**src/rtl/uart_rx_apb_poller_if.sv**
```systemverilog
// APB link between the RX poller (master) and the UART receiver register block (slave).
// Zero-wait slave: no pready, read data is valid during the ACCESS cycle.
interface uart_rx_apb_poller_if;
  logic       psel;
  logic       penable;
  logic       pwrite;
  logic [2:0] paddr;
  logic [7:0] pwdata;
  logic [7:0] prdata;
  logic       pslverr;

  modport master (
    output psel, penable, pwrite, paddr, pwdata,
    input  prdata, pslverr
  );

  modport slave (
    input  psel, penable, pwrite, paddr, pwdata,
    output prdata, pslverr
  );
endinterface

```
**src/rtl/uart_rx_apb_poller.sv**
```systemverilog
// APB master that programs the UART RX block, polls it, and queues received bytes with error tags.
// Optional: define UART_RX_POLLER_DROP_ERR_EN to discard errored bytes and count them in err_drop_cnt_o.
//
// state     | meaning
// ----------+----------------------------------------------------------
// IDLE      | bus idle, waiting for cfg_start or enable
// CFG_BP0   | write bit_period[7:0] to addr 2
// CFG_BP1   | write bit_period[13:8] to addr 3
// CFG_DS    | write data_size to addr 4
// POLL      | read status (addr 0)
// RD_ERR    | read error code (addr 1)
// RD_DATA   | read rx data (addr 6), push into FIFO
// GAP       | bus idle for POLL_GAP cycles
// FULL_WAIT | byte pending but FIFO full, wait for space
module uart_rx_apb_poller #(
  parameter int FIFO_DEPTH = 4,
  parameter int POLL_GAP   = 2
) (
  input  logic                        clk,
  input  logic                        n_rst,
  input  logic                        cfg_start_i,
  input  logic [13:0]                 cfg_bit_period_i,
  input  logic [3:0]                  cfg_data_size_i,
  input  logic                        enable_i,
  output logic                        configured_o,
  output logic                        busy_o,
  output logic                        bus_err_o,
  uart_rx_apb_poller_if.master        apb,
  output logic [7:0]                  rx_byte_o,
  output logic [1:0]                  rx_err_o,
  output logic                        rx_valid_o,
  input  logic                        rx_ready_i,
  output logic [$clog2(FIFO_DEPTH):0] fifo_count_o,
  output logic [7:0]                  err_drop_cnt_o
);

  localparam int PW = $clog2(FIFO_DEPTH);
  localparam int CW = PW + 1;
  localparam int GW = $clog2(POLL_GAP);

  localparam logic [GW-1:0] GAP_LOAD = GW'(POLL_GAP - 1);

  localparam logic [3:0] S_IDLE      = 4'd0;
  localparam logic [3:0] S_CFG_BP0   = 4'd1;
  localparam logic [3:0] S_CFG_BP1   = 4'd2;
  localparam logic [3:0] S_CFG_DS    = 4'd3;
  localparam logic [3:0] S_POLL      = 4'd4;
  localparam logic [3:0] S_RD_ERR    = 4'd5;
  localparam logic [3:0] S_RD_DATA   = 4'd6;
  localparam logic [3:0] S_GAP       = 4'd7;
  localparam logic [3:0] S_FULL_WAIT = 4'd8;

  localparam logic [2:0] A_STATUS = 3'd0;
  localparam logic [2:0] A_ERR    = 3'd1;
  localparam logic [2:0] A_BP_LO  = 3'd2;
  localparam logic [2:0] A_BP_HI  = 3'd3;
  localparam logic [2:0] A_DSIZE  = 3'd4;
  localparam logic [2:0] A_DATA   = 3'd6;

  logic [3:0]    state_q, state_d;
  logic          phase_q, phase_d;
  logic [GW-1:0] gap_q, gap_d;
  logic [13:0]   cfg_bp_q, cfg_bp_d;
  logic [3:0]    cfg_ds_q, cfg_ds_d;
  logic [1:0]    err_q, err_d;
  logic          configured_q, configured_d;
  logic          bus_err_q, bus_err_d;
  logic          psel_q, psel_d;
  logic          penable_q, penable_d;
  logic          pwrite_q, pwrite_d;
  logic [2:0]    paddr_q, paddr_d;
  logic [7:0]    pwdata_q, pwdata_d;

  logic [9:0]    mem_q [FIFO_DEPTH];
  logic [PW-1:0] wptr_q, rptr_q;
  logic [CW-1:0] count_q;

  logic          start_xfer;
  logic [2:0]    st_addr;
  logic          st_write;
  logic [7:0]    st_wdata;
  logic          xfer_state;
  logic          acc_done;
  logic          has_space;
  logic          data_done;
  logic          cfg_clr;
  logic          push;
  logic          pop;

  assign xfer_state = (state_q == S_CFG_BP0) || (state_q == S_CFG_BP1) ||
                      (state_q == S_CFG_DS)  || (state_q == S_POLL)    ||
                      (state_q == S_RD_ERR)  || (state_q == S_RD_DATA);
  // phase_q=1 marks the ACCESS cycle; its closing edge samples prdata/pslverr
  assign acc_done   = xfer_state && phase_q;
  assign has_space  = count_q < CW'(FIFO_DEPTH);
  assign data_done  = (state_q == S_RD_DATA) && phase_q;
  assign cfg_clr    = (state_q == S_IDLE) && cfg_start_i;
  assign pop        = rx_valid_o && rx_ready_i;

  always_comb begin
    state_d      = state_q;
    phase_d      = 1'b0;
    gap_d        = gap_q;
    cfg_bp_d     = cfg_bp_q;
    cfg_ds_d     = cfg_ds_q;
    err_d        = err_q;
    configured_d = configured_q;
    bus_err_d    = bus_err_q;
    start_xfer   = 1'b0;
    st_addr      = 3'd0;
    st_write     = 1'b0;
    st_wdata     = 8'd0;
    if (acc_done && apb.pslverr) bus_err_d = 1'b1;
    case (state_q)
      S_IDLE: begin
        if (cfg_start_i) begin
          state_d      = S_CFG_BP0;
          cfg_bp_d     = cfg_bit_period_i;
          cfg_ds_d     = cfg_data_size_i;
          configured_d = 1'b0;
          bus_err_d    = 1'b0;
          start_xfer   = 1'b1;
          st_addr      = A_BP_LO;
          st_write     = 1'b1;
          st_wdata     = cfg_bit_period_i[7:0];
        end else if (enable_i && configured_q) begin
          state_d    = S_POLL;
          start_xfer = 1'b1;
          st_addr    = A_STATUS;
        end
      end
      S_CFG_BP0: begin
        if (!phase_q) begin
          phase_d = 1'b1;
        end else begin
          state_d    = S_CFG_BP1;
          start_xfer = 1'b1;
          st_addr    = A_BP_HI;
          st_write   = 1'b1;
          st_wdata   = {2'b00, cfg_bp_q[13:8]};
        end
      end
      S_CFG_BP1: begin
        if (!phase_q) begin
          phase_d = 1'b1;
        end else begin
          state_d    = S_CFG_DS;
          start_xfer = 1'b1;
          st_addr    = A_DSIZE;
          st_write   = 1'b1;
          st_wdata   = {4'b0000, cfg_ds_q};
        end
      end
      S_CFG_DS: begin
        if (!phase_q) begin
          phase_d = 1'b1;
        end else begin
          state_d      = S_IDLE;
          configured_d = 1'b1;
        end
      end
      S_POLL: begin
        if (!phase_q) begin
          phase_d = 1'b1;
        end else if (!apb.prdata[0]) begin
          state_d = S_GAP;
          gap_d   = GAP_LOAD;
        end else if (has_space) begin
          state_d    = S_RD_ERR;
          start_xfer = 1'b1;
          st_addr    = A_ERR;
        end else begin
          state_d = S_FULL_WAIT;
        end
      end
      S_RD_ERR: begin
        if (!phase_q) begin
          phase_d = 1'b1;
        end else begin
          err_d      = apb.prdata[1:0];
          state_d    = S_RD_DATA;
          start_xfer = 1'b1;
          st_addr    = A_DATA;
        end
      end
      S_RD_DATA: begin
        if (!phase_q) begin
          phase_d = 1'b1;
        end else begin
          state_d = S_GAP;
          gap_d   = GAP_LOAD;
        end
      end
      S_GAP: begin
        if (gap_q != '0) begin
          gap_d = gap_q - 1'b1;
        end else if (enable_i) begin
          state_d    = S_POLL;
          start_xfer = 1'b1;
          st_addr    = A_STATUS;
        end else begin
          state_d = S_IDLE;
        end
      end
      S_FULL_WAIT: begin
        if (!enable_i) begin
          state_d = S_IDLE;
        end else if (has_space) begin
          state_d    = S_POLL;
          start_xfer = 1'b1;
          st_addr    = A_STATUS;
        end
      end
      default: state_d = S_IDLE;
    endcase
  end

  // Bus outputs are computed one cycle ahead so every APB pin comes straight from a flop
  assign psel_d    = start_xfer || (xfer_state && !phase_q);
  assign penable_d = xfer_state && !phase_q;
  assign pwrite_d  = start_xfer ? st_write : pwrite_q;
  assign paddr_d   = start_xfer ? st_addr  : paddr_q;
  assign pwdata_d  = start_xfer ? st_wdata : pwdata_q;

  always_ff @(posedge clk or negedge n_rst) begin
    if (!n_rst) begin
      state_q      <= S_IDLE;
      phase_q      <= 1'b0;
      gap_q        <= '0;
      cfg_bp_q     <= '0;
      cfg_ds_q     <= '0;
      err_q        <= '0;
      configured_q <= 1'b0;
      bus_err_q    <= 1'b0;
      psel_q       <= 1'b0;
      penable_q    <= 1'b0;
      pwrite_q     <= 1'b0;
      paddr_q      <= '0;
      pwdata_q     <= '0;
    end else begin
      state_q      <= state_d;
      phase_q      <= phase_d;
      gap_q        <= gap_d;
      cfg_bp_q     <= cfg_bp_d;
      cfg_ds_q     <= cfg_ds_d;
      err_q        <= err_d;
      configured_q <= configured_d;
      bus_err_q    <= bus_err_d;
      psel_q       <= psel_d;
      penable_q    <= penable_d;
      pwrite_q     <= pwrite_d;
      paddr_q      <= paddr_d;
      pwdata_q     <= pwdata_d;
    end
  end

`ifdef UART_RX_POLLER_DROP_ERR_EN
  logic [7:0] drop_q;

  assign push = data_done && (err_q == 2'd0);

  always_ff @(posedge clk or negedge n_rst) begin
    if (!n_rst) begin
      drop_q <= '0;
    end else if (cfg_clr) begin
      drop_q <= '0;
    end else if (data_done && (err_q != 2'd0) && (drop_q != 8'hFF)) begin
      drop_q <= drop_q + 8'd1;
    end
  end

  assign err_drop_cnt_o = drop_q;
`else
  assign push           = data_done;
  assign err_drop_cnt_o = 8'd0;
`endif

  // Space is checked once per status poll, so push never lands on a full FIFO
  always_ff @(posedge clk or negedge n_rst) begin
    if (!n_rst) begin
      for (int i = 0; i < FIFO_DEPTH; i++) mem_q[i] <= '0;
      wptr_q  <= '0;
      rptr_q  <= '0;
      count_q <= '0;
    end else begin
      if (push) begin
        mem_q[wptr_q] <= {err_q, apb.prdata};
        wptr_q        <= wptr_q + 1'b1;
      end
      if (pop) rptr_q <= rptr_q + 1'b1;
      case ({push, pop})
        2'b10:   count_q <= count_q + 1'b1;
        2'b01:   count_q <= count_q - 1'b1;
        default: count_q <= count_q;
      endcase
    end
  end

  assign apb.psel     = psel_q;
  assign apb.penable  = penable_q;
  assign apb.pwrite   = pwrite_q;
  assign apb.paddr    = paddr_q;
  assign apb.pwdata   = pwdata_q;

  assign configured_o = configured_q;
  assign busy_o       = state_q != S_IDLE;
  assign bus_err_o    = bus_err_q;
  assign rx_byte_o    = mem_q[rptr_q][7:0];
  assign rx_err_o     = mem_q[rptr_q][9:8];
  assign rx_valid_o   = count_q != '0;
  assign fifo_count_o = count_q;

endmodule

```
**src/flat_wrapper.sv**
```systemverilog
// flat-port wrapper written by rule: the top's interface ports become plain ports
module uart_rx_apb_poller_flat 
#(
  parameter int FIFO_DEPTH = 4,
  parameter int POLL_GAP   = 2
)
  (clk, n_rst, cfg_start_i, cfg_bit_period_i, cfg_data_size_i, enable_i, configured_o, busy_o, bus_err_o, rx_byte_o, rx_err_o, rx_valid_o, rx_ready_i, fifo_count_o, err_drop_cnt_o, apb_psel, apb_penable, apb_pwrite, apb_paddr, apb_pwdata, apb_prdata, apb_pslverr);
  uart_rx_apb_poller_if apb_i ();
  input  logic clk;
  input  logic n_rst;
  input  logic cfg_start_i;
  input  logic [13:0] cfg_bit_period_i;
  input  logic [3:0] cfg_data_size_i;
  input  logic enable_i;
  output logic configured_o;
  output logic busy_o;
  output logic bus_err_o;
  output logic [7:0] rx_byte_o;
  output logic [1:0] rx_err_o;
  output logic rx_valid_o;
  input  logic rx_ready_i;
  output logic [$clog2(FIFO_DEPTH):0] fifo_count_o;
  output logic [7:0] err_drop_cnt_o;
  output wire logic [$bits(apb_i.psel)-1:0] apb_psel;
  output wire logic [$bits(apb_i.penable)-1:0] apb_penable;
  output wire logic [$bits(apb_i.pwrite)-1:0] apb_pwrite;
  output wire logic [$bits(apb_i.paddr)-1:0] apb_paddr;
  output wire logic [$bits(apb_i.pwdata)-1:0] apb_pwdata;
  input wire logic [$bits(apb_i.prdata)-1:0] apb_prdata;
  input wire logic [$bits(apb_i.pslverr)-1:0] apb_pslverr;
  assign apb_psel = apb_i.psel;
  assign apb_penable = apb_i.penable;
  assign apb_pwrite = apb_i.pwrite;
  assign apb_paddr = apb_i.paddr;
  assign apb_pwdata = apb_i.pwdata;
  assign apb_i.prdata = apb_prdata;
  assign apb_i.pslverr = apb_pslverr;
  uart_rx_apb_poller #(.FIFO_DEPTH(FIFO_DEPTH), .POLL_GAP(POLL_GAP)) u_core (.clk(clk), .n_rst(n_rst), .cfg_start_i(cfg_start_i), .cfg_bit_period_i(cfg_bit_period_i), .cfg_data_size_i(cfg_data_size_i), .enable_i(enable_i), .configured_o(configured_o), .busy_o(busy_o), .bus_err_o(bus_err_o), .apb(apb_i), .rx_byte_o(rx_byte_o), .rx_err_o(rx_err_o), .rx_valid_o(rx_valid_o), .rx_ready_i(rx_ready_i), .fifo_count_o(fifo_count_o), .err_drop_cnt_o(err_drop_cnt_o));
endmodule
```
**config.mk**
```make
export PLATFORM = ihp-sg13g2
export DESIGN_NAME = uart_rx_apb_poller_flat
export DESIGN_NICKNAME = d
export VERILOG_FILES = /design/src/rtl/uart_rx_apb_poller_if.sv /design/src/rtl/uart_rx_apb_poller.sv /design/src/flat_wrapper.sv
export SDC_FILE = /design/constraint.sdc
export NUM_CORES = 1
export LEC_CHECK = 0
export ABC_AREA = 1
export BUFFER_PORTS_ARGS = -buffer_cell sg13g2_buf_2
export CAP_MARGIN = 15
export CORE_ASPECT_RATIO = 2
export CORE_MARGIN = 20
export CORE_UTILIZATION = 30
export CTS_CLUSTER_DIAMETER = 30
export DETAILED_ROUTE_END_ITERATION = 8
export PLACE_DENSITY = 0.55
export SETUP_SLACK_MARGIN = 0.15
export SLEW_MARGIN = 15
export SYNTH_ARGS = -nofsm -noshare
export SYNTH_HDL_FRONTEND = slang
export SYNTH_SLANG_ARGS = --single-unit
```
**constraint.sdc**
```tcl
create_clock -name clk -period 2.65 [get_ports clk]
set_input_delay 0.1325 -clock clk [delete_from_list [all_inputs] [get_ports clk]]
set_output_delay 0.1325 -clock clk [all_outputs]
set_load 0.02 [all_outputs]
```
* Word level (Yosys, flattened, before mapping)
Cells that the tools add are included.
** Storage, ports and cells
- Register bits :: 89
- Bits in latches :: 0
- RAM bits :: 0
- Bits in read-only memories :: 0
- Input bits :: 32
- Output and inout bits :: 39
- Logic and storage cells :: 138
- Memories kept :: 0
** Operators by class
- Add/sub/neg operators :: 5
- Multipliers :: 0
- Divide/modulo/power cells :: 0
- $lt $le $gt $ge :: 4
- Eq/ne operators :: 21
- Shift-type cells :: 0
- Mux-type cells :: 58
- Bitwise logic cells :: 2
- Reduce and logical (&&, ||, !) cells :: 28
** Operator list (number)
- $mux 4 :: 14
- $bwmux 40 :: 1
- $pmux 4 s9 :: 1
- $mux 10 :: 3
- $pmux 8 s3 :: 1
- $mux 1 :: 21
- $bmux 10 s2 :: 1
- $demux 10 s2 :: 1
- $eq 4x3->1 const B :: 4
- $mux 3 :: 5
- $pmux 3 s5 :: 1
- $ne 2x1->1 const B :: 6
- $reduce_and 9->1 :: 1
- $eq 4x2->1 const B :: 2
- $mux 8 :: 1
- $logic_and 1x1->1 :: 7
- $ge 3x3->1 const B :: 2
- $logic_or 1x1->1 :: 6
- $mux 6 :: 1
- $ne 2x2->1 const B :: 3
- $not 2->3 :: 2
- $pmux 3 s2 :: 1
- $reduce_bool 3->1 :: 2
- $reduce_or 6->1 :: 1
- other kinds (25) :: 30

* Longest topological paths before layout
Gate-level depths: netlist of run 1.
- Depth after elaboration :: 11
- Mapped depth :: 10
- Gate-level depth less buffers :: 9

* Worst setup path before layout of run 1
OpenSTA, ideal clock, no wires.
- Path kind :: register -> register
- Start :: reg u_core.state_q[1]
- End :: reg u_core.cfg_bp_q[11]
- Library setup time :: 0.122 ns
- Data arrival time :: 0.994 ns
- Data required time :: 2.528 ns
- Path slack :: 1.534 ns
- Cell stages (with the launch flop) :: 7
- Path buffers :: 2
- Period minus slack after synthesis :: 1.116 ns
- Cells stage by stage :: dfrbpq_1 > nor2_1 > nand2_1 > nor2b_2 > buf_4 > buf_8 > mux2_1
** Between the ends
- Cells in the longest elaborated chain, start to end :: 2
** Ends and longest elaborated chain
- from (decl) :: RTL line uart_rx_apb_poller.sv:60 : logic [3:0] state_q, state_d;
- from (signal assigned) :: RTL line uart_rx_apb_poller.sv:241 : state_q <= state_d;
- $logic_not 4->1
- $reduce_and 2->1 (no source line)
- to (signal assigned) :: RTL line uart_rx_apb_poller.sv:244 : cfg_bp_q <= cfg_bp_d;
- to (decl) :: RTL line uart_rx_apb_poller.sv:63 : logic [13:0] cfg_bp_q, cfg_bp_d;
Every way passes these cells.
A chain may end at the register's enable or synchronous reset.

* Final worst setup path of run 1
- Start :: reg u_core.state_q[1]
- End :: reg u_core.cfg_bp_q[12]
The elaborated chain is that of the path after synthesis.

==> results of run 1 <==
## worst register-to-register path, stage delays in order, from the launching register on
cell,delay (ns)
dfrbpq_1,0.24
nor2_1,0.18
nand2_1,0.20
nor2b_2,0.14
buf_1,0.20
buf_1,0.23
mux2_1,0.21
## area by class of cell
cell class | instances | area, µm² | share of cell area [%]
multi-input cells | 293 | 2550 | 30.4
repair buffers | 102 | 916 | 10.9
tie cells | 8 | 58.1 | 0.692
clock buffers | 17 | 749 | 8.93
inverters | 35 | 200 | 2.38
flip-flops and latches | 80 | 3920 | 46.7
## power breakdown
| group | switching (mW) | internal [mW] | total [mW] |
|---|---|---|---|
| combinational | 0.884 | 0.529 | 1.41 |
| clock | 0.385 | 0.902 | 1.29 |
| sequential | 0.211 | 2.36 | 2.57 |
## stage by stage
step / worst slack [ns] / std cells
5_1_grt: 1.01 / 535
4_1_cts: 1.15 / 532
3_3_place_gp: 1.21 / 511
2_1_floorplan: 1.53 / 443
6_report: 1.15 / 535
3_5_place_dp: 1.16 / 511
## layer usage
layer | track usage, % | part of all wire (%) | vias to the layer above
Metal2 | 14.1 | 56 | 1491
Metal3 | 8.39 | 43 | 35
Metal5 | 0 | 0 | -
Metal1 | - | - | 1684
Metal4 | 0 | 0.96 | 0
## worst min path at each step
stage                                   from             endpoint  slack (ns)  depth (start not counted)
after floorplan                        n_rst  u_core.apb.paddr[0]        0.23                          0
after global placement       u_core.mem_q[7]      u_core.mem_q[7]        0.28                          2
after detailed placement     u_core.mem_q[6]      u_core.mem_q[6]        0.28                          2
after CTS                 cfg_data_size_i[3]   u_core.cfg_ds_q[3]       0.004                          3
after global routing      cfg_data_size_i[3]   u_core.cfg_ds_q[3]       0.002                          3
final                     cfg_data_size_i[3]   u_core.cfg_ds_q[3]        0.02                          3
## sequential cells by signal, indices dropped and copies added, names as in the netlist
| register | flops |
|---|---|
| u_core.err_q | 2 |
| u_core.apb.pwdata | 8 |
| u_core.wptr_q | 2 |
| u_core.cfg_ds_q | 4 |
| u_core.apb.paddr | 3 |
| u_core.rptr_q | 2 |
| u_core.apb.pwrite | 1 |
| u_core.apb.penable | 1 |
| u_core.fifo_count_o | 3 |
| u_core.configured_o | 1 |
| u_core.gap_q | 1 |
| u_core.state_q | 4 |
| u_core.cfg_bp_q | 6 |
| u_core.bus_err_o | 1 |
| u_core.mem_q | 40 |
| u_core.apb.psel | 1 |
## kinds of logic after synthesis
logic type / after synthesis / share of synthesized area [%]
DFF: 80 / 56.4
other: 1 / 0.104
xor gates and xnor gates: 5 / 1.04
AOI/OAI and AO/OA: 99 / 13.3
buffers and inverters: 62 / 6.84
and+or+nand+nor: 183 / 20.8
muxes: 6 / 1.57
## Yosys cell counts (2+ instances only)
cell	n	share of area, %
nand3_1	25	3.3
nor3_1	4	0.52
nor2b_1	2	0.26
mux2_1	6	1.6
buf_1	14	1.5
a22oi_1	12	1.9
inv_1	32	2.5
buf_2	6	0.78
xnor2_1	4	0.84
a21oi_1	30	3.9
buf_8	2	0.68
inv_2	2	0.21
nand2_2	2	0.31
nand2b_1	3	0.39
nor2_2	5	0.78
o21ai_1	56	7.3
nor2_1	16	1.7
nand2_1	120	13
buf_4	5	1.0
dfrbpq_1	80	56
==> flow_summary.yaml, run 1 <==
grt:
  gr-total-overflow: 0
  antenna_found_initial: 0
  grt_pass1_wl_um: 22600
  grt_max_degree: 17
  grt_pass1_vias: 3365
  grt_util_all_layers_pct: 5.47
worst_setup_path:
  reg2reg_from: "u_core.state_q[1]"
  crit_path_max_incr_delay_ns: 0.24
  reg2regPathDepth: 6
  r2r_end: "u_core.cfg_bp_q[12]"
  cp-end-kind: "register"
  worst-setup-path-type: "register to register"
  cp_slowest_cell: "dfrbpq_1"
  crit_start: "u_core.state_q[1]"
  path_delay_family: "simple AND/OR/NAND/NOR gates"
  endpoint: "u_core.cfg_bp_q[12]"
  startpoint_type: "register"
  path_buf_inv: 2
  ff2ff_setup_slack_ns: 1.15
  crit_top_cell: "buf_1"
  crit_fanout: 8
  crit_chain: "nor2_1 -> nand2_1 -> nor2b_2 -> buf_1 -> buf_1 -> mux2_1"
  cp.arrival_ns: 1.68
  cp_num_cells: 6
  cp.required_ns: 2.83
logic_synthesis:
  yosys.cell_types.count: 30
  synth_cells: 436
  yosysSeqAreaShare_pct: 56.4
  synthFlopType: "dfrbpq_1"
  ys_warn_count: 1
  synth_seq_cells: 80
  synth_area_um2: 6950
  synth.avg_cell_area_um2: 15.9
timing:
  max_freq_mhz: 665
  setup_viol: 0
  worst_pin_slew_ns: 0.390
  fin_crit_sh_pct: 56.8
  slew-limit-headroom_pct: 84.4
  whs_ns: 0.0165
  rsz0062_at_grt: "false"
  finalHoldViolations: 0
  finClkSkew_ns: 0.0101
  tns_ns: 0
  slew_viol_final: 0
  fin_crit_ns: 1.50
  drv_fanout: 1
floorplanning:
  core_um2: 22700
  die_w_um: 148
  taps: 0
  die_height_um: 255
  start_util_pct: 30.7
  row_count: 56
  die-area_um2: 37700
  ioPinCount: 71
detailed_routing:
  final_antenna_net_count: 0
  wl_metal4_um: 139
  wl_per_cell_um: 27.0
  drtIter0Drc: 150
  metal2_length_um: 8110
  routed_via_density: 6.00
  drc: 0
  wl_metal3_um: 6180
  firstDrtPassIters: 4
  routed_wl_um: 14400
  num_vias: 3210
place:
  gp_congestion: 0.541
  io_buffers: 62
  post_dp_cell_area_um2: 7530
  dp_hpwl_um: 11400
final_layout:
  area_growth_pct: 20.7
  fillers: 1467
  final_area_um2: 8390
  antenna_cells: 0
  fin_util_pct: 37.0
  final_cell_mix: "nand2_1 (120), dfrbpq_1 (80), buf_2 (62)"
  final_net_count: 569
  drive_gt1_share_pct: 17.0
  final_common_cell: "nand2_1"
clock_network:
  cts-htree-levels: 4
  ctsHoldBuffers: 4
  cts_resized: 0
  cts_sinks: 80
  clk_latency_ns: 0.30
  postCtsSetupRepairBufs: 0
  clk_pin_slew_ns: 0.03
  cts_tree: "built"
  root_buffer: "buf_8"
  cts.path.max_buffers: 2
  cts_buffers: 17
status:
  violations: "fanout limit"
  status: "complete, but fails checks"
power:
  static-leakage-power_nw: 939
  finalPower_mw: 5.27
  vdd_ir_drop_max_mv: 5.62
  p_per_area_nw_per_um2: 628
flow_run:
  drv_cap: 0
hold_path:
  hold_path.class: "input pin to register"
(Power assumes the default switching activity.)
==> run 2: changes to the inputs <==
--- a/config.mk
+++ b/config.mk
@@ -13,7 +13,7 @@
 export CORE_UTILIZATION = 30
 export CTS_CLUSTER_DIAMETER = 30
 export DETAILED_ROUTE_END_ITERATION = 8
-export PLACE_DENSITY = 0.55
+export PLACE_DENSITY = 0.57
 export SETUP_SLACK_MARGIN = 0.15
 export SLEW_MARGIN = 15
 export SYNTH_ARGS = -nofsm -noshare
==> constraint.sdc (replaced) <==
create_clock -name clk -period 1.3 [get_ports clk]
set_input_delay 0.065 -clock clk [delete_from_list [all_inputs] [get_ports clk]]
set_output_delay 0.065 -clock clk [all_outputs]
set_load 0.02 [all_outputs]
==> flow_summary.yaml, run 2 (same netlist as run 1, synthesis figures left out) <==
status:
  status: "complete, but fails checks"
  violations: "fanout limit"
timing:
  fin_crit_sh_pct: 86.8
  slew_viol_final: 0
  whs_ns: 0.0145
  setup_viol: 0
  tns_ns: 0
  rsz0062_at_grt: "true"
  worst_pin_slew_ns: 0.236
  slew-limit-headroom_pct: 90.6
  drv_fanout: 1
  fin_crit_ns: 1.13
  finalHoldViolations: 0
  max_freq_mhz: 886
  finClkSkew_ns: 0.00569
worst_setup_path:
  cp.arrival_ns: 1.30
  reg2reg_from: "u_core.state_q[1]"
  r2r_end: "u_core.mem_q[3]"
  cp.required_ns: 1.47
  reg2regPathDepth: 8
  cp-end-kind: "register"
  ff2ff_setup_slack_ns: 0.17
  crit_fanout: 8
  worst-setup-path-type: "register to register"
  startpoint_type: "register"
clock_network:
  clk_latency_ns: 0.30
  cts-htree-levels: 4
  cts_buffers: 17
  cts_tree: "built"
  clk_pin_slew_ns: 0.03
  cts_sinks: 80
  root_buffer: "buf_8"
  cts.path.max_buffers: 2
final_layout:
  fillers: 1419
  drive_gt1_share_pct: 23.4
  antenna_cells: 0
  fin_util_pct: 40.2
  final_common_cell: "nand2_1"
  top_register: "u_core.mem_q"
  final_area_um2: 9120
  area_growth_pct: 31.1
  final_cell_mix: "nand2_1 (118), buf_2 (84), dfrbpq_1 (75)"
  largest_register_ffs: 40
  final_net_count: 620
floorplanning:
  row_count: 56
  start_util_pct: 30.7
  ioPinCount: 71
  taps: 0
  die-area_um2: 37700
  die_w_um: 148
  die_height_um: 255
  core_um2: 22700
detailed_routing:
  routed_wl_um: 14800
  wl_per_cell_um: 25.2
  metal2_length_um: 8100
  firstDrtPassIters: 4
  num_vias: 3439
  final_antenna_net_count: 0
  drtIter0Drc: 188
  wl_metal4_um: 524
  wl_metal3_um: 6130
  routed_via_density: 5.87
  drc: 0
hold_path:
  hold_path_end: "u_core.mem_q[36]"
  worstHoldStart: "apb_prdata[6]"
  hold_path.class: "input pin to register"
  holdPathStages: 3
grt:
  grt_pass1_wl_um: 22500
  antenna_found_initial: 0
  grt_use_metal4_pct: 0.0244
  grt_util_all_layers_pct: 5.48
  grt-busiest-layer: "Metal2"
  gr-total-overflow: 0
  grt_pass1_vias: 3484
  grt_max_degree: 17
  gr-usage-metal2_pct: 14.5
  grtUsagemetal3_pct: 8.15
place:
  gp_congestion: 0.559
  post_dp_cell_area_um2: 7740
  dp_hpwl_um: 11500
  io_buffers: 62
power:
  power_frac_seq_pct: 47.5
  p_clk_share_pct: 23.4
  static-leakage-power_nw: 911
  combPwrFrac_pct: 29.1
  power.switching_mw: 3.08
  vdd_ir_drop_max_mv: 12.3
  finalPower_mw: 11.1
  swShare_pct: 27.8
  intPower_mw: 8.02
  p_per_area_nw_per_um2: 1220
flow_run:
  drv_cap: 0
run 2: cell types whose count changed in the layout (fill, tap and decap cells not counted), sizes merged:
cell / delta
dlygate4sd3: +16
buf: +35
run 2: power groups by stage:
stage / Clock [mW] / Sequential [mW] / Combinational, mW
2_1_floorplan: 0 / 5.29 / 1.84
3_3_place_gp: 0 / 5.27 / 2.97
3_5_place_dp: 0 / 5.28 / 3.03
4_1_cts: 2.66 / 5.28 / 3.12
5_1_grt: 2.75 / 5.36 / 3.61
6_report: 2.60 / 5.27 / 3.23
run 2: area by class of cell:
class	instances	area [µm²]	share of cell area [%]
multi-input cells	293	2570	28.2
repair buffers	153	1600	17.5
flip-flops and latches	80	3930	43.1
clock buffers	17	749	8.22
inverters	35	210	2.31
tie cells	8	58.1	0.637
run 2: repair_timing:
action                                  CTS  global route
pin swaps                                 5             7
setup buffers                             6             7
gates resized for setup                  16            22
endpoints found under the setup margin   68            59
hold endpoints to repair                 23             2
hold buffers                             21             2
run 2: critical path, cell delays in order, from the launching register on:
cell and delay, ns:
dfrbpq_2 0.21, inv_2 0.05, nor2_2 0.08, nand2_2 0.06
nor2_2 0.11, nand3_1 0.19, buf_2 0.14, buf_8 0.09
o21ai_1 0.07
run 2: worst max path at each step:
stage                                 start                   end  cells after the start
after floorplan           u_core.state_q[1]   u_core.cfg_bp_q[11]                      6
after global placement    u_core.state_q[2]  u_core.apb.pwdata[6]                      9
after detailed placement  u_core.state_q[2]      u_core.mem_q[28]                      7
after CTS                 u_core.state_q[1]       u_core.mem_q[3]                      8
after global routing      u_core.state_q[1]       u_core.mem_q[1]                      8
final                     u_core.state_q[1]       u_core.mem_q[3]                      8
run 2: per-stage QoR:
step,instances,setup WS [ns]
4_1_cts,577,0.148
3_5_place_dp,533,0.00117
6_report,586,0.172
3_3_place_gp,533,0.0610
2_1_floorplan,443,0.184
5_1_grt,586,0.111
run 2: metal layers:
| metal | vias to the layer above | share of wire [%] |
|---|---|---|
| Metal5 | - | 0 |
| Metal4 | 0 | 3.6 |
| Metal3 | 82 | 42 |
| Metal2 | 1570 | 55 |
| Metal1 | 1787 | - |
==> run 3: changes to the inputs <==
--- a/config.mk
+++ b/config.mk
@@ -5,7 +5,6 @@
 export SDC_FILE = /design/constraint.sdc
 export NUM_CORES = 1
 export LEC_CHECK = 0
-export ABC_AREA = 1
 export BUFFER_PORTS_ARGS = -buffer_cell sg13g2_buf_2
 export CAP_MARGIN = 15
 export CORE_ASPECT_RATIO = 2
==> flow_summary.yaml, run 3 <==
power:
  power_frac_seq_pct: 45.9
  power.switching_mw: 2.93
  static-leakage-power_nw: 958
  combPwrFrac_pct: 30.3
  intPower_mw: 8.78
  p_clk_share_pct: 23.9
  vdd_ir_drop_max_mv: 11.4
  swShare_pct: 25.0
  p_per_area_nw_per_um2: 1210
timing:
  finClkSkew_ns: 0.00616
  rsz0062_at_grt: "true"
  tns_ns: 0
  slew-limit-headroom_pct: 90.5
  fin_crit_sh_pct: 89.8
  slew_viol_final: 0
  drv_fanout: 1
  finalHoldViolations: 0
  worst_pin_slew_ns: 0.239
  setup_viol: 0
  max_freq_mhz: 856
  fin_crit_ns: 1.17
worst_setup_path:
  crit_chain: "nor2b_2 -> nand4_1 -> nor2_2 -> buf_2 -> mux2_1"
  crit_path_max_incr_delay_ns: 0.24
  path_buf_inv: 1
  reg2regPathDepth: 5
  worst-setup-path-type: "register to register"
  path_delay_family: "simple AND/OR/NAND/NOR gates"
  startpoint_type: "register"
  cp.arrival_ns: 1.35
  ff2ff_setup_slack_ns: 0.13
  cp.required_ns: 1.48
  reg2reg_from: "u_core.state_q[2]"
  cp_slowest_cell: "nand4_1"
  r2r_end: "u_core.mem_q[0]"
  crit_fanout: 7
  cp-end-kind: "register"
floorplanning:
  core_um2: 23700
  ioPinCount: 71
  die-area_um2: 39100
  taps: 0
  die_height_um: 260
  row_count: 57
  start_util_pct: 30.8
  die_w_um: 150
detailed_routing:
  drtIter0Drc: 175
  drc: 0
  firstDrtPassIters: 4
  num_vias: 3137
  routed_via_density: 6.12
  routed_wl_um: 15300
  wl_per_cell_um: 29.8
  final_antenna_net_count: 0
logic_synthesis:
  synth_common_cells: "dfrbpq_1 (80), mux2_1 (56), inv_1 (25), a21o_1 (14), nand4_1 (14)"
  synth_top_area_share_pct: 53.7
  ys_warn_count: 1
  synth_cells: 344
  synthFlopType: "dfrbpq_1"
  synth_seq_cells: 80
  synth_area_um2: 7290
  synth.avg_cell_area_um2: 21.2
  yosysSeqAreaShare_pct: 53.7
  synth_top_area_cell: "dfrbpq_1"
  yosys.cell_types.count: 36
  synth_most_common_cell: "dfrbpq_1"
  ys_top_cells_by_area: "dfrbpq_1 (54%), mux2_1 (14%), mux4_1 (5.2%)"
final_layout:
  final_common_cell: "buf_2"
  area_growth_pct: 32.9
  antenna_cells: 0
  largest_register_ffs: 40
  top_register: "u_core.mem_q"
  final_net_count: 533
  drive_gt1_share_pct: 27.9
  final_cell_mix: "buf_2 (79), dfrbpq_1 (74), mux2_1 (56), buf_1 (56), inv_1 (25)"
  fin_util_pct: 40.9
grt:
  antenna_found_initial: 0
  grt_pass1_vias: 3295
  grt_max_degree: 17
  grt_util_all_layers_pct: 5.49
  grt_pass1_wl_um: 23300
  gr-total-overflow: 0
flow_run:
  drv_cap: 0
clock_network:
  root_buffer: "buf_8"
  cts_buffers: 17
  cts_tree: "built"
  cts-htree-levels: 4
  clk_latency_ns: 0.30
  cts_sinks: 80
  clk_pin_slew_ns: 0.03
  cts.path.max_buffers: 2
place:
  io_buffers: 62
  dp_hpwl_um: 11800
  gp_congestion: 0.547
status:
  violations: "fanout limit"
  status: "complete, but fails checks"
hold_path:
  hold_path.class: "input pin to async pin"
run 3: cell count changes in the layout (fill, tap and decap cells not counted), moves of 6 or more:
cell,change
o21ai_1,-48
mux2_1,+50
nand4_1,+13
a21o_1,+13
a21oi_1,-23
nor4_1,+8
buf_1,+21
a22oi_1,-10
nor2_1,-7
mux4_1,+10
nand2_1,-114
buf_8,+6
nand3_1,-12
run 3: layout make-up:
cell class / count / area, µm²
inverter: 26 / 147
fill: 1375 / 14000
timing repair buffer: 160 / 1730
tie: 8 / 58.1
clock buffer: 31 / 851
multi-input combinational: 208 / 2980
sequential: 80 / 3930
run 3: how the worst max path moves through the flow:
stage                                  from                    to  slack (ns)  cells past startpoint
final                     u_core.state_q[2]       u_core.mem_q[0]        0.13                      5
after global routing      u_core.state_q[2]       u_core.mem_q[2]        0.08                      5
after CTS                 u_core.state_q[2]      u_core.mem_q[18]        0.11                      5
after floorplan           u_core.state_q[3]   u_core.cfg_bp_q[10]        0.13                      6
after detailed placement  u_core.state_q[2]      u_core.mem_q[29]        0.05                      5
after global placement    u_core.state_q[3]  u_core.apb.pwdata[1]        0.06                      8
run 3: cell families (layout without fill, tap and decap cells):
group | Yosys count | after routing | share of synthesized area [%]
other | 1 | 8 | 0.0995
DFF | 80 | 80 | 53.7
AOI/OAI and AO/OA | 34 | 34 | 5.20
muxes | 66 | 66 | 19.2
xor gates and xnor gates | 6 | 6 | 1.19
and+or+nand+nor | 102 | 102 | 14.3
buffers and inverters | 55 | 217 | 6.32
run 3: what timing repair did:
item / in CTS / in global routing
hold endpoints to repair: 43 / 0
hold buffers: 21 / 0
endpoints found under the setup margin: 68 / 70
setup buffers: 7 / 14
pin swaps: 7 / 9
gates resized for setup: 14 / 36
run 3: power by group through the flow:
stage	Sequential, mW	Combinational, mW	Clock, mW
6_report	5.37	3.54	2.79
3_3_place_gp	5.38	3.19	0
4_1_cts	5.37	3.40	2.85
2_1_floorplan	5.30	2.25	0
5_1_grt	5.48	3.83	2.96
3_5_place_dp	5.42	3.22	0
run 3: through the flow:
step	instances	instance area, µm²	total power [mW]	hold slack, ns	setup slack (ns)
after floorplan	351	7370	7.55	0.162	0.134
after global placement	440	8070	8.57	0.253	0.0568
after detailed placement	440	8070	8.64	0.254	0.0457
after CTS	499	9390	11.6	0.0294	0.114
after global routing	513	9690	12.3	0.0252	0.0764
final	513	9690	11.7	0.0215	0.132
run 3: metal layers:
layer / GRT usage [%] / up-vias / routed length, µm
Metal4: 0.251 / 0 / 439
Metal2: 14.1 / 1453 / 8330
Metal5: 0 / - / 0
Metal3: 8.18 / 58 / 6540
Metal1: - / 1626 / -
